## src/rtl/wb_stage.sv

```systemverilog
// wb_stage: write-back pipeline stage.
// Registers the instruction arriving from the memory stage and turns it into
// a register-file write (enable, index, data).
// Optional feature: define WB_RETIRE_CNT_EN to build the retired-instruction
// counter; otherwise retired_cnt is tied to zero.

`ifndef ADDRESS_LEN
`define ADDRESS_LEN 32
`endif

`ifndef WORD_LEN
`define WORD_LEN 32
`endif

module wb_stage #(
    parameter int REG_ADDR_LEN   = 4,
    parameter int RETIRE_CNT_LEN = 32
) (
    input  logic                      clk,
    input  logic                      rst,
    input  logic                      freeze,
    input  logic                      flush,
    input  logic                      valid_in,
    input  logic [`ADDRESS_LEN-1:0]   pc_in,
    input  logic                      WB_EN_in,
    input  logic                      MEM_R_EN_in,
    input  logic [REG_ADDR_LEN-1:0]   Dest_in,
    input  logic [`WORD_LEN-1:0]      ALU_Res_in,
    input  logic [`WORD_LEN-1:0]      Mem_Data_in,
    output logic [`ADDRESS_LEN-1:0]   pc,
    output logic                      WB_EN,
    output logic [REG_ADDR_LEN-1:0]   Dest,
    output logic [`WORD_LEN-1:0]      WB_Value,
    output logic                      wb_valid,
    output logic [RETIRE_CNT_LEN-1:0] retired_cnt
);

    logic                    valid_q;
    logic                    wb_en_q;
    logic                    mem_r_en_q;
    logic [REG_ADDR_LEN-1:0] dest_q;
    logic [`ADDRESS_LEN-1:0] pc_q;
    logic [`WORD_LEN-1:0]    alu_res_q;
    logic [`WORD_LEN-1:0]    mem_data_q;

    // Stage register: reset and flush both load an all-zero bubble, freeze holds.
    always_ff @(posedge clk) begin
        if (rst || flush) begin
            valid_q    <= 1'b0;
            wb_en_q    <= 1'b0;
            mem_r_en_q <= 1'b0;
            dest_q     <= '0;
            pc_q       <= '0;
            alu_res_q  <= '0;
            mem_data_q <= '0;
        end else if (!freeze) begin
            valid_q    <= valid_in;
            wb_en_q    <= WB_EN_in;
            mem_r_en_q <= MEM_R_EN_in;
            dest_q     <= Dest_in;
            pc_q       <= pc_in;
            alu_res_q  <= ALU_Res_in;
            mem_data_q <= Mem_Data_in;
        end
    end

    // Write-back outputs: a bubble never writes, loads return memory data.
    // A frozen stage keeps WB_EN high, which just repeats the same write.
    always_comb begin
        WB_EN    = wb_en_q & valid_q;
        WB_Value = mem_r_en_q ? mem_data_q : alu_res_q;
        pc       = pc_q;
        Dest     = dest_q;
        wb_valid = valid_q;
    end

`ifdef WB_RETIRE_CNT_EN
    localparam logic [RETIRE_CNT_LEN-1:0] CNT_ONE = RETIRE_CNT_LEN'(1);

    logic [RETIRE_CNT_LEN-1:0] retire_cnt_q;

    // Count each real instruction as it leaves the stage; a flush replaces
    // what comes in, not what goes out, so it does not suppress the count.
    always_ff @(posedge clk) begin
        if (rst) begin
            retire_cnt_q <= '0;
        end else if (valid_q && !freeze) begin
            retire_cnt_q <= retire_cnt_q + CNT_ONE;
        end
    end

    assign retired_cnt = retire_cnt_q;
`else
    assign retired_cnt = '0;
`endif

endmodule

```

## config.mk

```make
export PLATFORM = asap7
export DESIGN_NAME = wb_stage
export DESIGN_NICKNAME = d
export VERILOG_FILES = /design/src/rtl/wb_stage.sv
export SDC_FILE = /design/constraint.sdc
export NUM_CORES = 1
export LEC_CHECK = 0
export BUFFER_PORTS_ARGS = -buffer_cell BUFx4_ASAP7_75t_R
export CELL_PAD_IN_SITES_DETAIL_PLACEMENT = 1
export CELL_PAD_IN_SITES_GLOBAL_PLACEMENT = 1
export CORE_MARGIN = 0.75
export CORE_UTILIZATION = 41
export CORNER = TC
export CTS_CLUSTER_DIAMETER = 40
export DETAILED_ROUTE_END_ITERATION = 12
export PLACE_DENSITY_LB_ADDON = 0.1
export SYNTH_ARGS = -nofsm -noshare
export SYNTH_HDL_FRONTEND = slang
export SYNTH_SLANG_ARGS = --single-unit
```

## constraint.sdc

```tcl
# times in ps, capacitances in fF
create_clock -name clk -period 500 [get_ports clk]
set_input_delay 100 -clock clk [delete_from_list [all_inputs] [get_ports clk]]
set_output_delay 100 -clock clk [all_outputs]
set_load 5 [all_outputs]
```

Yosys cells after proc, flatten, opt, wreduce, memory -nomap -nowiden
Index checks and enable logic that the tools add are counted.

Output and inout bits: 102. Bits in registers: 103. Word-level logic and storage cells: 10. Input bits: 107.

Mux-type cells: 1. Reductions and logical operators: 1. Bitwise operators: 1.

Operators by type and width (count): $mux 32 (1); $and 1x1->1 (1); $logic_or 1x1->1 (1).

Logic depth before layout (Yosys ltp)
Word-level depth: 1. Mapped depth: 4. Mapped depth without buffers: 3.

Worst setup path before layout
No wires, ideal clock.

Path kind: register to output. Start: reg mem_r_en_q. End: out WB_Value[10]. Cell stages (with the launch flop): 5. Data arrival time: 160.1 ps. Required time: 400.0 ps. Path buffers: 2. Path slack: 239.9 ps. Cell sequence: DFFHQNx1 > BUFx3 > BUFx3 > NAND2x1 > OA21x2.

Longest elaborated chain between the ends: 1.

RTL lines: start: declaration (RTL line 40) `logic mem_r_en_q;`; start signal: assignment (RTL line 59) `mem_r_en_q <= MEM_R_EN_in;`; $mux 32 (RTL line 71) `WB_Value = mem_r_en_q ? mem_data_q : alu_res_q;`; end: declaration (RTL line 33) `` output logic [`WORD_LEN-1:0] WB_Value, ``.

No other way between the ends.

Final worst setup path
Start: reg mem_r_en_q. End: out WB_Value[3].

The elaborated chain is that of the path after synthesis.

==> flow_summary.toml <==
[run_status]
status = "finished clean"

[layout]
final_cell_mix = "BUFx4, DFFHQNx1, OA211x2"
drive_gt1_share_pct = 59.8
final_nets = 776
area_growth_pct = 27.6
post-route-util_pct = 52.7
final_common_cell = "BUFx4"
num_antenna_cells = 0

[setup_path]
r2r_start = "mem_r_en_q"
cp.depth = 4
max_stage_delay_ps = 119
cp-end-kind = "primary output"
crit_chain = "BUFx6f > NAND2x1 > OA21x2 > BUFx4"
arrival_ps = 335
crit_family = "flip-flops"
critPathLaunchType = "flip-flop"
reg2reg_depth = 2
critPathMaxFanout = 37
crit_type = "reg2out"
required_ps = 400
crit_buf_inv = 2
startpoint = "mem_r_en_q"
cp_slowest_cell = "DFFHQNx2"

[power]
p_switching_w = 0.000143
power_frac_clock_pct = 29.0
peakVddDrop_v = 0.00191
swShare_pct = 26.9
seq_power_share_pct = 48.9
leakage_nw = 82.1
p_int_w = 0.000388
combPwrFrac_pct = 22.1
p_per_area_nw_per_um2 = 6230

[clock_tree]
clockRootBuffer = "BUFx4"
postCtsSetupRepairBufs = 0
numCtsBuffers = 9
clockBufferDepth = 2
insertion_delay_ps = 66
cts_max_level = 3
clk_pin_slew_ps = 28
cts.sink_count = 103
cts_hold_buf = 0
post_cts_resized = 0
cts_tree = "built"

[timing]
setup_tns_ps = 0
hold_viol_final = 0
tightest_slew_ps = 262
fmax_ghz = 2.30
slew_viol_final = 0
fin_worst_skew_ps = 0
finalCritPeriodShare_pct = 86.9
whs_ps = 68.5
grt_setup_unrepaired = "false"
min_period_ps = 435
maxSlewHeadroom_pct = 18.2
finalSetupViolations = 0

[placed_design]
dp_hpwl_mm = 1.04
place.gp.congestion = 0.557
portBuffers = 176

[grt]
grt_pass1_wl_mm = 2.33
grt_use_total_pct = 8.82
grt_pass1_vias = 5024
grt-ovfl-total = 0
grt_max_degree = 138

[routing]
first_iter_violations = 140
wl_m4_um = 142
route.detailed.drc = 0
wl_m3_um = 656
first_pass_iters = 4
num_vias = 4767
routed_wl_mm = 1.44
vias_per_cell = 6.21
wl_per_cell_um = 1.88
wl_m2_um = 556
ant_nets = 0

[worst_hold_path]
hp-start = "MEM_R_EN_in"
min_path_cells = 2
hp-class = "in2reg"

[die]
start_util_pct = 41.3
core_area_um2 = 162
die-height_um = 14.3
die_w_um = 14.3
rows = 47
pin_count = 209
fp.dieArea_um2 = 203

[yosys]
ys_ff_latch = 103
yosysSeqAreaShare_pct = 45.0
synth.avg_cell_area_um2 = 0.129
synth_area_um2 = 66.8
yosysUniqueCellTypes = 15
yosysWarnings = 1
syn_inst = 519

[run]
cap_violations = 0
## synthesized netlist by cell type
cell type	count	area, um^2
INVx2	1	0.0583
DFFHQNx1	103	30.0
NAND2x1	66	5.77
NOR2x1	2	0.175
BUFx4f	2	0.233
OR2x2	68	5.95
BUFx2	54	3.94
INVx1	69	3.02
BUFx12f	2	0.525
OA21x2	33	3.37
TIELOx1	1	0.0437
BUFx3	8	0.700
BUFx6f	6	0.875
OA211x2	102	11.9
AND2x2	2	0.175
## state kept, by name, indices dropped and copies added, names as in the netlist
register and cells:
mem_data_q 32, alu_res_q 32, pc 32, wb_en_q 1
mem_r_en_q 1, wb_valid 1, Dest 4
## worst reg2reg max path, stage by stage (launching register included)
cell	delay, ps
DFFHQNx2	119
NAND2x1	27
OA211x2	31
## area by class of cell
class / instances / area [um^2]
Tie cell: 32 / 1.40
Sequential cell: 103 / 30.0
Clock buffer: 14 / 1.87
Tap cell: 94 / 2.74
Inverter: 70 / 3.08
Timing Repair Buffer: 180 / 18.5
Fill cell: 1108 / 76.6
Multi-Input combinational cell: 273 / 27.3
Clock inverter: 2 / 0.204
## power by group through the flow
stage               Combinational [W]  Clock, W  Sequential, W
floorplan                   0.0000836         0       0.000268
global placement             0.000116         0       0.000270
detailed placement           0.000117         0       0.000270
CTS                          0.000118  0.000158       0.000260
global route                 0.000122  0.000164       0.000260
finish                       0.000117  0.000154       0.000259
## through the flow
stage | power, W | instances | setup WS, ps | instance area, um^2
3_3_place_gp | 0.000386 | 752 | 148 | 83.1
3_5_place_dp | 0.000387 | 752 | 144 | 83.1
4_1_cts | 0.000535 | 768 | 67.0 | 85.2
6_report | 0.000531 | 768 | 65.4 | 85.2
5_1_grt | 0.000547 | 768 | 49.4 | 85.2
2_1_floorplan | 0.000352 | 550 | 240 | 68.1
## logic make-up after synthesis
logic type | synth area share (%)
buf+inv | 14.0
simple gates | 18.1
compound gates | 22.9
flops | 45.0
other cells | 0.0655
## final timing paths
check | endpoint | slack [ps]
max | WB_Value[3] | 65
min | mem_r_en_q | 69
max reg2reg | mem_r_en_q | 314
min reg2reg | mem_data_q[28] | 75
## metal layers
metal,part of all wire (%),track usage (%)
M2,39,18.3
M3,45,16.7
M4,9.8,4.19
M5,6.2,4.19
M6,0,0
M7,0,0
(Power assumes the default switching activity.)
